### src/rtl/drop_pkg.sv
// rtl/drop_pkg.sv - shared state encoding and Q8.8 constants for the drop sequencer
package drop_pkg;

  localparam int Q_W        = 16;
  localparam int HALF_SHIFT = 1;

  typedef enum logic [1:0] {
    S_IDLE  = 2'd0,
    S_COUNT = 2'd1,
    S_DROP  = 2'd2,
    S_DONE  = 2'd3
  } state_e;

endpackage

### src/rtl/drop_sequencer_tick_prescaler.sv
// rtl/drop_sequencer_tick_prescaler.sv - divides the clock into 1/256 time-unit ticks
module tick_prescaler #(
  parameter int TICK_DIV = 4
) (
  input  logic clk,
  input  logic rst_n,
  input  logic en,
  input  logic clr,
  output logic tick
);

  localparam int PW = (TICK_DIV > 1) ? $clog2(TICK_DIV) : 1;
  localparam logic [PW-1:0] LAST = PW'(TICK_DIV - 1);

  logic [PW-1:0] cnt_q;
  logic [PW-1:0] cnt_d;

  // tick is seen at the same edge the counter wraps, so the owner acts on it there
  assign tick = en && (cnt_q == LAST);

  always_comb begin
    cnt_d = cnt_q;
    if (clr) begin
      cnt_d = '0;
    end else if (en) begin
      if (cnt_q == LAST) cnt_d = '0;
      else               cnt_d = cnt_q + 1'b1;
    end
  end

  always_ff @(posedge clk) begin
    if (!rst_n) cnt_q <= '0;
    else        cnt_q <= cnt_d;
  end

endmodule

### src/rtl/drop_sequencer.sv
// rtl/drop_sequencer.sv - halves the sqrt fall time, counts it down, then pulses drop and done
module drop_sequencer
  import drop_pkg::*;
#(
  parameter int TICK_DIV  = 4,
  parameter int DROP_HOLD = 3
) (
  input  logic           clk,
  input  logic           rst_n,
  input  logic           start,
  input  logic           abort,
  input  logic [Q_W-1:0] t_sqrt,
  output logic           busy,
  output logic           drop,
  output logic           done,
  output logic [Q_W-1:0] remaining
);

  localparam int HW = (DROP_HOLD > 1) ? $clog2(DROP_HOLD) : 1;
  localparam logic [HW-1:0] LAST_HOLD = HW'(DROP_HOLD - 1);

  state_e         state_q, state_d;
  logic           busy_q, busy_d;
  logic           drop_q, drop_d;
  logic           done_q, done_d;
  logic [Q_W-1:0] remaining_q, remaining_d;
  logic [HW-1:0]  hold_q, hold_d;

  logic           accept;
  logic           tick;
  logic [Q_W-1:0] half_t;

  assign half_t = t_sqrt >> HALF_SHIFT;
  assign accept = (state_q == S_IDLE) && start && !abort;

  tick_prescaler #(
    .TICK_DIV (TICK_DIV)
  ) u_prescaler (
    .clk   (clk),
    .rst_n (rst_n),
    .en    (state_q == S_COUNT),
    .clr   (accept || abort),
    .tick  (tick)
  );

  always_comb begin
    state_d     = state_q;
    busy_d      = busy_q;
    drop_d      = drop_q;
    done_d      = done_q;
    remaining_d = remaining_q;
    hold_d      = hold_q;

    case (state_q)
      S_IDLE: begin
        if (accept) begin
          remaining_d = half_t;
          busy_d      = 1'b1;
          hold_d      = '0;
          // a zero fall time goes straight to the drop pulse
          if (half_t != '0) begin
            state_d = S_COUNT;
          end else begin
            state_d = S_DROP;
            drop_d  = 1'b1;
          end
        end
      end
      S_COUNT: begin
        if (abort) begin
          state_d     = S_IDLE;
          busy_d      = 1'b0;
          drop_d      = 1'b0;
          remaining_d = '0;
        end else if (tick && (remaining_q != '0)) begin
          remaining_d = remaining_q - 1'b1;
          if (remaining_q == Q_W'(1)) begin
            state_d = S_DROP;
            drop_d  = 1'b1;
            hold_d  = '0;
          end
        end
      end
      S_DROP: begin
        if (abort) begin
          state_d     = S_IDLE;
          busy_d      = 1'b0;
          drop_d      = 1'b0;
          remaining_d = '0;
        end else if (hold_q == LAST_HOLD) begin
          state_d = S_DONE;
          drop_d  = 1'b0;
          busy_d  = 1'b0;
          done_d  = 1'b1;
        end else begin
          hold_d = hold_q + 1'b1;
        end
      end
      S_DONE: begin
        state_d = S_IDLE;
        done_d  = 1'b0;
      end
      default: begin
        state_d = S_IDLE;
      end
    endcase
  end

  always_ff @(posedge clk) begin
    if (!rst_n) begin
      state_q     <= S_IDLE;
      busy_q      <= 1'b0;
      drop_q      <= 1'b0;
      done_q      <= 1'b0;
      remaining_q <= '0;
      hold_q      <= '0;
    end else begin
      state_q     <= state_d;
      busy_q      <= busy_d;
      drop_q      <= drop_d;
      done_q      <= done_d;
      remaining_q <= remaining_d;
      hold_q      <= hold_d;
    end
  end

  assign busy      = busy_q;
  assign drop      = drop_q;
  assign done      = done_q;
  assign remaining = remaining_q;

endmodule

### config.mk
export PLATFORM = asap7
export DESIGN_NAME = drop_sequencer
export DESIGN_NICKNAME = d
export VERILOG_FILES = /design/src/rtl/drop_pkg.sv /design/src/rtl/drop_sequencer_tick_prescaler.sv /design/src/rtl/drop_sequencer.sv
export SDC_FILE = /design/constraint.sdc
export NUM_CORES = 1
export LEC_CHECK = 0
export BUFFER_PORTS_ARGS = -buffer_cell BUFx4_ASAP7_75t_R
export CORE_UTILIZATION = 45
export CORNER = TC
export DETAILED_ROUTE_END_ITERATION = 12
export GPL_TIMING_DRIVEN = 0
export PLACE_DENSITY = 0.71
export SLEW_MARGIN = 15
export SYNTH_ARGS = -nofsm -noshare
export SYNTH_HDL_FRONTEND = slang
export SYNTH_HIERARCHICAL = 1
export SYNTH_MINIMUM_KEEP_SIZE = 0
export SYNTH_SLANG_ARGS = --single-unit
export TNS_END_PERCENT = 10
### constraint.sdc
# times in ps, capacitances in fF
create_clock -name clk -period 310 [get_ports clk]
set_input_delay 62 -clock clk [delete_from_list [all_inputs] [get_ports clk]]
set_output_delay 62 -clock clk [all_outputs]
set_load 0.5 [all_outputs]
==> summary.md, run 1 <==
| Metric | Value |
|---|---|
| Status | finished clean |
| Core area | ~58 sq um |
| Number of synthesized register bits | 25 |
| Most common flop cell mapped by yosys | DFFHQNx1 |
| Fin nets | about 300 |
| Area share of the largest cell type after synthesis | 0.273 |
| Mapped Cells | 232 |
| Crit Path Category | reg2reg |
| Root Buffer Master | BUFx2 |
| Final Cell Area | 33.8 sq um |
| CP Capture Type | register |
| Endpoints failing hold | 0 |
| Vias in the first global route | 2260 |
| Synth Area per Inst | 0.115 sq um |
| Req. time, crit path | ~350 ps |
| Total power | roughly 300 uW |
| Height of the die | roughly 9.7 microns |
| Clock latency on the worst-skew pair | 51 ps |
| Fill count | 323 |
| Slew HR | 0.807 |
| LEAKAGE | between 30 and 40 nW |
| Reg clk slew, reported paths | 43 ps |
| Critical-path maximum fanout | 6 |
| Diode count | 0 |
| Final Worst Setup Slack | ~3.6 ps |
| First-pass GRT wire length | 1060 microns |
| TritonCTS sink count | 25 |
| Die X | 9.70 microns |
| Final hold slack | 37.4 ps |
| Synthesized net count | around 250 |
| Post-synth top area cell | DFFHQNx1 |
| YS warnings | 33 |
| Ys async rst share | 0 |
| CP startpoint kind | register |
| Pwr dens | roughly 9000 mW/mm^2 |
| Io pins | 39 |
| Post-synthesis sequential area ratio | 0.273 |
| Largest net degree at the start of global routing | 14 |
| Final period util | 0.988 |
| Fin util | 0.584 |
| Max-cap check violation count | 0 |
| H-tree lvl count | 1 |
| Fin. max-slew vios | 0 |
| Routability cong. | 0.524 |
| P&R area growth vs syn | 26.6% |
| Min Clock Period, post-route | 306 ps |
| Effective utilization at floorplan | 0.461 |
| Num rows | 28 |
| Post-Place Worst Slack | -18.8 ps |
| DRC viols | 0 |
| Die Area | around 94 sq um |
| TritonCTS clock tree | built |
| GRT Overall Usage | 0.0848 |
| Fraction of layout instances using a drive strength above 1 | 0.414 |
| DR vias/cell | 7.03 |
| Max clock buf depth | 2 |
| Worst path arrival time | 345 ps |
| Dominant cells by area after synthesis | DFFHQNx1 27%, AO32x1 10%, AND2x2 6.9% |
| Drt initial violations | 49 |
| Cell Area, Synth | 26.7 sq um |
| Cell variety after synth | 30 |
| Detailed placement HPWL | 494 microns |
| Via count | 2396 |
| Layout Skew | 4.51 ps |
| Dpl cell area | 32.3 sq um |
| CTS buffer count | 3 |
| Peak supply drop | 0.00249 V |
| WL/cell | 1.97 microns |
| Fmax | 3260 MHz |
| Number of hold buffers added after cts | 0 |
| GR Overflow Total | 0 |
| DR pass1 iterations | 4 |
| Setup violators final | 0 |
| Buffers on Ports | 36 |
| Overall routed net length | a little under 700 microns |
| Slew @ Worst Pin | 61.7 ps |
| Worst min-delay path class | in2reg |
| Post-route ant nets | 0 |
sequential cells by signal (all words and copies together), names as in the netlist:
signal             flops
busy                   1
done                   1
drop                   1
hold_q                 2
remaining             16
state_q                2
u_prescaler/cnt_q      2
cell families (layout without fill, tap and decap cells):
| family | Yosys count | in the layout | synth area share |
|---|---|---|---|
| and+or+nand+nor | 85 | 85 | 0.307 |
| xor gates and xnor gates | 3 | 3 | 0.0180 |
| AOI/OAI and AO/OA | 69 | 69 | 0.296 |
| DFF | 25 | 25 | 0.273 |
| buffers and inverters | 50 | 103 | 0.105 |
cells in the mapped netlist (all sizes together) (5+ instances only):
library cell  count
AND2             21
AND3              8
AND4             10
AND5              5
AO21             14
AO32             24
AOI21             8
BUF              15
DFFHQN           25
INV              35
NOR2             12
OA21              6
OA211             7
OR3              20
timing repair:
| item | CTS | global route |
|---|---|---|
| setup buffers | 6 | 6 |
| cloned | 1 | 1 |
| gates resized for setup | 2 | 3 |
| endpoints found under the setup margin | 12 | 15 |
| pin swaps | 0 | 3 |
cells in the final DEF (no fill, tap or decap):
master    Yosys  routed
NAND2x1       3       3
OA21x2        6       6
AO22x1        1       1
BUFx12f       0       1
BUFx4         0      36
INVx1        33      32
AO32x1       24      24
OA211x2       7       7
INVx2         2       3
AND4x2        2       2
BUFx4f        0       1
OR3x1        20      20
AND5x1        3       3
AO31x2        1       1
AND3x1        8       8
BUFx6f        2       3
AO221x1       1       1
OAI21x1       2       2
AOI211x1      2       2
DFFHQNx1     25      24
AOI22x1       3       3
AO21x1       14      14
NOR2x2        1       1
BUFx3         1      13
NOR2x1       11      11
XNOR2x2       3       3
AND4x1        8       8
AOI21x1       8       8
DFFHQNx2      0       1
AND5x2        2       2
AND2x4        0       1
OR4x1         3       3
AND2x2       21      20
BUFx2        12      14
OR2x2         3       3
metal layers:
metal  track usage  routed length (microns)  vias up
M1               -                        -      953
M2           0.186                      249     1237
M3           0.175                      329      174
M4          0.0215                       69       32
M5          0.0264                       24        0
M6               0                        0        0
M7               0                        0        -
through the flow:
stage          cells  setup TNS (ps)
2_1_floorplan    232          -0.686
3_3_place_gp     324            -190
3_5_place_dp     324            -187
4_1_cts          335               0
5_1_grt          341          -0.764
6_report         341               0
critical path, cell delays in order, from the launching register on:
cell	delay, ps
DFFHQNx1	82
AND5x2	48
AND5x2	43
OA21x2	38
BUFx3	26
OR3x1	14
AND5x1	41
worst paths after layout:
kind                                   start              endpoint  slack, ps  depth (start not counted)
worst max-delay path            remaining[0]         remaining[15]          4                          6
worst min-delay path                   rst_n  u_prescaler/cnt_q[1]         37                          2
worst min register to register          done                  done         65                          2
worst max register to register  remaining[0]         remaining[15]          4                          6
area by class of cell:
cell class	instances	area, sq um	share of cell area
multi-input combinational	157	16.7	0.493
sequential	25	7.30	0.216
timing repair buffer	50	4.99	0.147
tap	56	1.63	0.0483
inverter	35	1.57	0.0466
buffer	14	1.37	0.0405
clock buffer	4	0.292	0.00862
where the power goes:
part	leakage [nW]	total, mW	switching, mW	internal, mW
clock network	0.273	0.0433	0.0301	0.0132
logic	26.2	0.139	0.0649	0.0743
registers	5.62	0.117	0.00968	0.107
total	32.0	0.300	0.105	0.195
Note: power is estimated with default switching activity, not from simulation.
==> inputs of run 2 (changes only) <==
--- a/config.mk
+++ b/config.mk
@@ -6,6 +6,7 @@
 export NUM_CORES = 1
 export LEC_CHECK = 0
 export BUFFER_PORTS_ARGS = -buffer_cell BUFx4_ASAP7_75t_R
+export CORE_ASPECT_RATIO = 0.9
 export CORE_UTILIZATION = 45
 export CORNER = TC
 export DETAILED_ROUTE_END_ITERATION = 12
==> run 2 against run 1 <==
Compared with the run above:
- clock skew is 0.15 ps higher
- sequential power about the same
- first-iteration DRC count increased by 10%
- worst hold slack got worse by 1.0 ps
- critical path type unchanged
- critical endpoint is now remaining[0]
- largest power group unchanged
==> summary.md, run 2 (synthesis gave the netlist of run 1 again) <==
| Metric | Value |
|---|---|
| CTS buffer count | 3 (unchanged) |
| DR vias/cell | 7.35 (was 7.03) |
| Status | finished clean (unchanged) |
| DRC viols | 0 (unchanged) |
| Fin nets | 303 (was 306) |
| Root Buffer Master | BUFx2 (unchanged) |
| Core area | 56.5 sq um (was 58.0 sq um) |
| Hold Path Stages | 2 (unchanged) |
| Reg-to-reg startpoint | remaining[8] (was remaining[0]) |
| Slew @ Worst Pin | 82.9 ps (was 61.7 ps) |
| TritonCTS sink count | 25 (unchanged) |
| P&R area growth vs syn | 25.6% (was 26.6%) |
| Worst path arrival time | 359 ps (was 345 ps) |
| Largest net degree at the start of global routing | 14 (unchanged) |
| Peak supply drop | 0.00241 V (was 0.00249 V) |
| WHS Endpoint | u_prescaler/cnt_q[1] (unchanged) |
| Slew HR | 0.741 (was 0.807) |
| Fill count | 345 (was 323) |
| Diode count | 0 (unchanged) |
| Detailed placement HPWL | 483 microns (was 494 microns) |
| H-tree lvl count | 1 (unchanged) |
| Worst reg-to-reg setup slack | 4 ps (about the same) |
| Routability cong. | 0.537 (was 0.524) |
| Vias in the first global route | 2243 (was 2260) |
| Num rows | 26 (was 28) |
| CP Capture Type | register (unchanged) |
| Switching pwr | 105 uW (about the same) |
| Clk pwr share | 0.144 (was 0.145) |
| Area taken by flip-flops and latches | 7.29 sq um (was 7.30 sq um) |
| Crit Path Category | reg2reg (unchanged) |
| Max reg flops | 16 (unchanged) |
| Fraction of layout instances using a drive strength above 1 | 0.411 (was 0.414) |
| Clock latency on the worst-skew pair | 51 ps (about the same) |
| RSZ-0062 raised after global routing | no |
| Reg-to-Reg End | remaining[0] (was remaining[15]) |
| Final hold slack | 36.4 ps (was 37.4 ps) |
| CP startpoint kind | register (unchanged) |
| Area of the multi-input gates | 16.7 sq um (unchanged) |
| Final period util | 0.987 (was 0.988) |
| Endpoints failing hold | 0 (unchanged) |
| TritonCTS clock tree | built (unchanged) |
| Commonest cells after routing, fill and taps aside | 36 x BUFx4, 30 x INVx1, 25 x DFFHQNx1, 24 x AO32x1 (was 36 x BUFx4, 32 x INVx1, 24 x AO32x1, 24 x DFFHQNx1) |
| GR Overflow Total | 0 (unchanged) |
| FF-to-FF path depth | 6 (unchanged) |
| Post-route ant nets | 0 (unchanged) |
| Critical-path maximum fanout | 7 (was 6) |
| Commonest non-fill, non-tap cell in the layout | BUFx4 (unchanged) |
| # placed instances | 320 (was 324) |
| Internal Pwr Total | 196 uW (was 195 uW) |
| Overall routed net length | 657 microns (was 673 microns) |
| Max-cap check violation count | 0 (unchanged) |
| Height of the die | 9.31 microns (was 9.70 microns) |
| Drt initial violations | 54 (was 49) |
| First-pass GRT wire length | 1050 microns (was 1060 microns) |
| Fin. max-slew vios | 0 (unchanged) |
| Reg clk slew, reported paths | 45 ps (was 43 ps) |
| Combinational share of power | 0.467 (was 0.465) |
| Buffers on Ports | 36 (unchanged) |
| Hold Crit Start | rst_n (unchanged) |
| Via count | 2455 (was 2396) |
| DR pass1 iterations | 6 (was 4) |
| Worst min-delay path class | in2reg (unchanged) |
| Effective utilization at floorplan | 0.473 (was 0.461) |
| Switching part of the total | 0.349 (about the same) |
| Layout Skew | 4.66 ps (was 4.51 ps) |
| Sequential Power Share | 0.389 (was 0.390) |
| Io pins | 39 (unchanged) |
| Pwr dens | 8970 mW/mm^2 (was 8860 mW/mm^2) |
| Max clock buf depth | 2 (unchanged) |
| Setup violators final | 0 (unchanged) |
| Final std cells w/o fill | 334 (was 341) |
| Min Clock Period, post-route | 306 ps (about the same) |
| WL/cell | 1.97 microns (about the same) |
| LEAKAGE | 31.7 nW (was 32.0 nW) |
| Die X | 10.1 microns (was 9.70 microns) |
| Req. time, crit path | 363 ps (was 349 ps) |
| Die Area | 94.2 sq um (about the same) |
| Fmax | 3270 MHz (was 3260 MHz) |
| GRT Overall Usage | 0.0862 (was 0.0848) |
-- run 2: worst max-delay path by stage --
stage	startpoint	endpoint	slack (ps)	cells after the start
after floorplan	state_q[1]	remaining[0]	-0.3	11
after global placement	state_q[1]	remaining[1]	-21	11
after detailed placement	state_q[1]	remaining[1]	-23	11
after CTS	state_q[1]	remaining[6]	2	11
after global routing	remaining[8]	remaining[1]	0.3	6
final	remaining[8]	remaining[0]	4	6
-- run 2: worst max-delay path, stage by stage (launching register included) --
cell and delay, ps:
DFFHQNx1 78, AND4x2 54, AND5x2 43, OA21x2 40, NOR2x2 29, BUFx6f 28, OA211x2 31
-- run 2: through the flow --
step | total power [mW] | cell area, sq um | TNS, ps | util | setup WS [ps]
floorplan | 0.222 | 27.0 | -0.686 | - | -0.343
global placement | 0.253 | 32.2 | -205 | 0.570 | -20.8
detailed placement | 0.253 | 32.2 | -231 | 0.570 | -22.9
CTS | 0.297 | 33.2 | 0 | 0.587 | 1.65
global route | 0.310 | 33.5 | 0 | 0.594 | 0.309
finish | 0.301 | 33.5 | 0 | 0.594 | 4.18
-- run 2: power groups by stage --
stage	logic [mW]	registers, mW	clock network, mW
after floorplan	0.101	0.120	0
after global placement	0.131	0.122	0
after detailed placement	0.131	0.122	0
after CTS	0.136	0.117	0.0438
after global routing	0.146	0.118	0.0465
final	0.140	0.117	0.0434
-- run 2: cell type report --
type,instances,share of cell area
timing repair buffer,47,0.142
clock buffer,4,0.00869
buffer,14,0.0426
inverter,35,0.0478
multi-input combinational,157,0.497
sequential,25,0.217
tap,52,0.0452
-- run 2: what timing repair did --
item | CTS | global route
setup buffers | 5 | 5
gates cloned | 1 | 0
pin swaps | 0 | 6
hold buffers | 0 | 0
endpoints found under the setup margin | 15 | 15
gates resized for setup | 3 | 3
-- run 2: layer usage --
metal,global-route usage,wire length [microns],vias up,part of all wire
M7,0,0,-,0
M6,0,0,0,0
M5,0.0234,20,0,0.030
M4,0.0228,77,25,0.12
M3,0.164,301,190,0.46
M2,0.208,259,1293,0.39
M1,-,-,947,-
==> inputs of run 3 (changes only) <==
--- a/config.mk
+++ b/config.mk
@@ -11,7 +11,7 @@
 export CORNER = TC
 export DETAILED_ROUTE_END_ITERATION = 12
 export GPL_TIMING_DRIVEN = 0
-export PLACE_DENSITY = 0.71
+export PLACE_DENSITY_LB_ADDON = 0.12
 export SLEW_MARGIN = 15
 export SYNTH_ARGS = -nofsm -noshare
 export SYNTH_HDL_FRONTEND = slang
==> run 3 against run 2 <==
Compared with the run above:
- final cell count shrank 0.30%
- sequential share of layout area grew 0.066 points
- clock power grew 26%
==> summary.md, run 3 (synthesis gave the netlist of run 1 again) <==
| Metric | Value |
|---|---|
| Status | finished clean (unchanged) |
| CP startpoint kind | register (unchanged) |
| Fraction of layout instances using a drive strength above 1 | 0.406 (was 0.411) |
| Hold Path Stages | 2 (unchanged) |
| Peak supply drop | 0.00239 V (was 0.00241 V) |
| # placed instances | 320 (unchanged) |
| M4 Routed Length | 70 microns (was 77 microns) |
| Post-route ant nets | 0 (unchanged) |
| Hold Crit Start | rst_n (unchanged) |
| Io pins | 39 (unchanged) |
| Fin nets | 302 (was 303) |
| DR pass1 iterations | 4 (was 6) |
| Slew HR | 0.809 (was 0.741) |
| TritonCTS clock tree | built (unchanged) |
| Crit Path Category | reg2reg (unchanged) |
| Worst path arrival time | 342 ps (was 359 ps) |
| Vias in the first global route | 2241 (was 2243) |
| WL/cell | 1.99 microns (was 1.97 microns) |
| Fin. max-slew vios | 0 (unchanged) |
| Overall routed net length | 662 microns (was 657 microns) |
| Total power | 310 uW (was 301 uW) |
| Worst reg-to-reg setup slack | 9 ps (was 4 ps) |
| Num rows | 26 (unchanged) |
| M3 Routed Length | 298 microns (was 301 microns) |
| M2 wire length | 273 microns (was 259 microns) |
| Req. time, crit path | 351 ps (was 363 ps) |
| Setup violators final | 0 (unchanged) |
| Via count | 2430 (was 2455) |
| FF-to-FF path depth | 11 (was 6) |
| DR vias/cell | 7.30 (was 7.35) |
| GR Overflow Total | 0 (unchanged) |
| Worst min-delay path class | in2reg (unchanged) |
| Diode count | 0 (unchanged) |
| GRT Overall Usage | 0.0859 (was 0.0862) |
| Clock latency on the worst-skew pair | 52 ps (was 51 ps) |
| First-pass GRT wire length | 1040 microns (was 1050 microns) |
| Endpoints failing hold | 0 (unchanged) |
| Max reg flops | 16 (unchanged) |
| Max clock buf depth | 2 (unchanged) |
| Critical-path maximum fanout | 8 (was 7) |
| Effective utilization at floorplan | 0.473 (unchanged) |
| Reg-to-Reg End | remaining[12] (was remaining[0]) |
| Drt initial violations | 39 (was 54) |
| H-tree lvl count | 1 (unchanged) |
| Root Buffer Master | BUFx2 (unchanged) |
| Largest net degree at the start of global routing | 15 (was 14) |
| Final std cells w/o fill | 333 (was 334) |
| RSZ-0062 raised after global routing | no (unchanged) |
| Commonest cells after routing, fill and taps aside | 36 x BUFx4, 31 x INVx1, 25 x DFFHQNx1, 24 x AO32x1 (was 36 x BUFx4, 30 x INVx1, 25 x DFFHQNx1, 24 x AO32x1) |
| Die X | 10.1 microns (unchanged) |
| Layout Skew | 5.82 ps (was 4.66 ps) |
| Routability cong. | 0.530 (was 0.537) |
| TritonCTS sink count | 25 (unchanged) |
| LEAKAGE | 31.3 nW (was 31.7 nW) |
| Pwr dens | 9280 mW/mm^2 (was 8970 mW/mm^2) |
| Max-cap check violation count | 0 (unchanged) |
| Height of the die | 9.31 microns (unchanged) |
| P&R area growth vs syn | 25.2% (was 25.6%) |
| Die Area | 94.2 sq um (unchanged) |
| WHS Endpoint | u_prescaler/cnt_q[1] (unchanged) |
| Fmax | 3330 MHz (was 3270 MHz) |
| CTS buffer count | 3 (unchanged) |
| DRC viols | 0 (unchanged) |
| Min Clock Period, post-route | 301 ps (was 306 ps) |
| Slew @ Worst Pin | 61.3 ps (was 82.9 ps) |
| Final period util | 0.970 (was 0.987) |
| Buffers on Ports | 36 (unchanged) |
| Reg-to-reg startpoint | state_q[0] (was remaining[8]) |
| CP Capture Type | register (unchanged) |
| Commonest non-fill, non-tap cell in the layout | BUFx4 (unchanged) |
| Detailed placement HPWL | 477 microns (was 483 microns) |
| Final hold slack | 36.9 ps (was 36.4 ps) |
| Fin Setup TNS | 0 ps (unchanged) |
| Reg clk slew, reported paths | 45 ps (about the same) |
| Core area | 56.5 sq um (unchanged) |
## run 3: critical path, cell delays in order, from the launching register on
cell	delay, ps
DFFHQNx1	66
INVx2	14
AND2x4	24
INVx2	8
OR3x1	35
INVx2	13
INVx1	12
OA21x2	26
BUFx6f	22
NOR2x2	18
BUFx3	25
AO32x1	25
## run 3: cell type report
type | instances | area, sq um
tap | 52 | 1.52
inverter | 35 | 1.59
buffer | 14 | 1.36
fill | 341 | 23.0
clock buffer | 4 | 0.423
timing repair buffer | 46 | 4.61
multi-input combinational | 157 | 16.7
sequential | 25 | 7.29
## run 3: repair_timing
action,CTS,global route
endpoints found under the setup margin,13,15
gates cloned,1,0
pin swaps,0,2
hold buffers,0,0
setup buffers,5,4
resized for setup,2,0
## run 3: how the worst max path moves through the flow
stage / cells after the start / slack [ps] / start / end
finish: 11 / 9 / state_q[0] / remaining[12]
global route: 11 / 2 / state_q[0] / remaining[12]
CTS: 11 / 1 / state_q[1] / remaining[1]
detailed placement: 11 / -24 / state_q[1] / remaining[0]
global placement: 11 / -22 / state_q[1] / remaining[0]
floorplan: 11 / -0.3 / state_q[1] / remaining[0]
## run 3: through the flow
step	setup slack [ps]	area, sq um	utilization
after floorplan	-0.343	27.0	-
after global placement	-21.6	32.2	0.570
after detailed placement	-24.1	32.2	0.570
after CTS	1.26	33.2	0.588
after global routing	1.53	33.4	0.592
final	9.30	33.4	0.592
## run 3: power by group
group	switching, mW	leakage, nW	internal (mW)
registers	0.00961	5.56	0.107
logic	0.0649	25.3	0.0737
clock network	0.0313	0.512	0.0236
## run 3: per-layer routing
layer	vias up	global-route usage	part of all wire
M1	945	-	-
M2	1319	0.205	0.41
M3	144	0.164	0.45
M4	22	0.0263	0.11
M5	0	0.0220	0.030
M6	0	0	0
M7	-	0	0
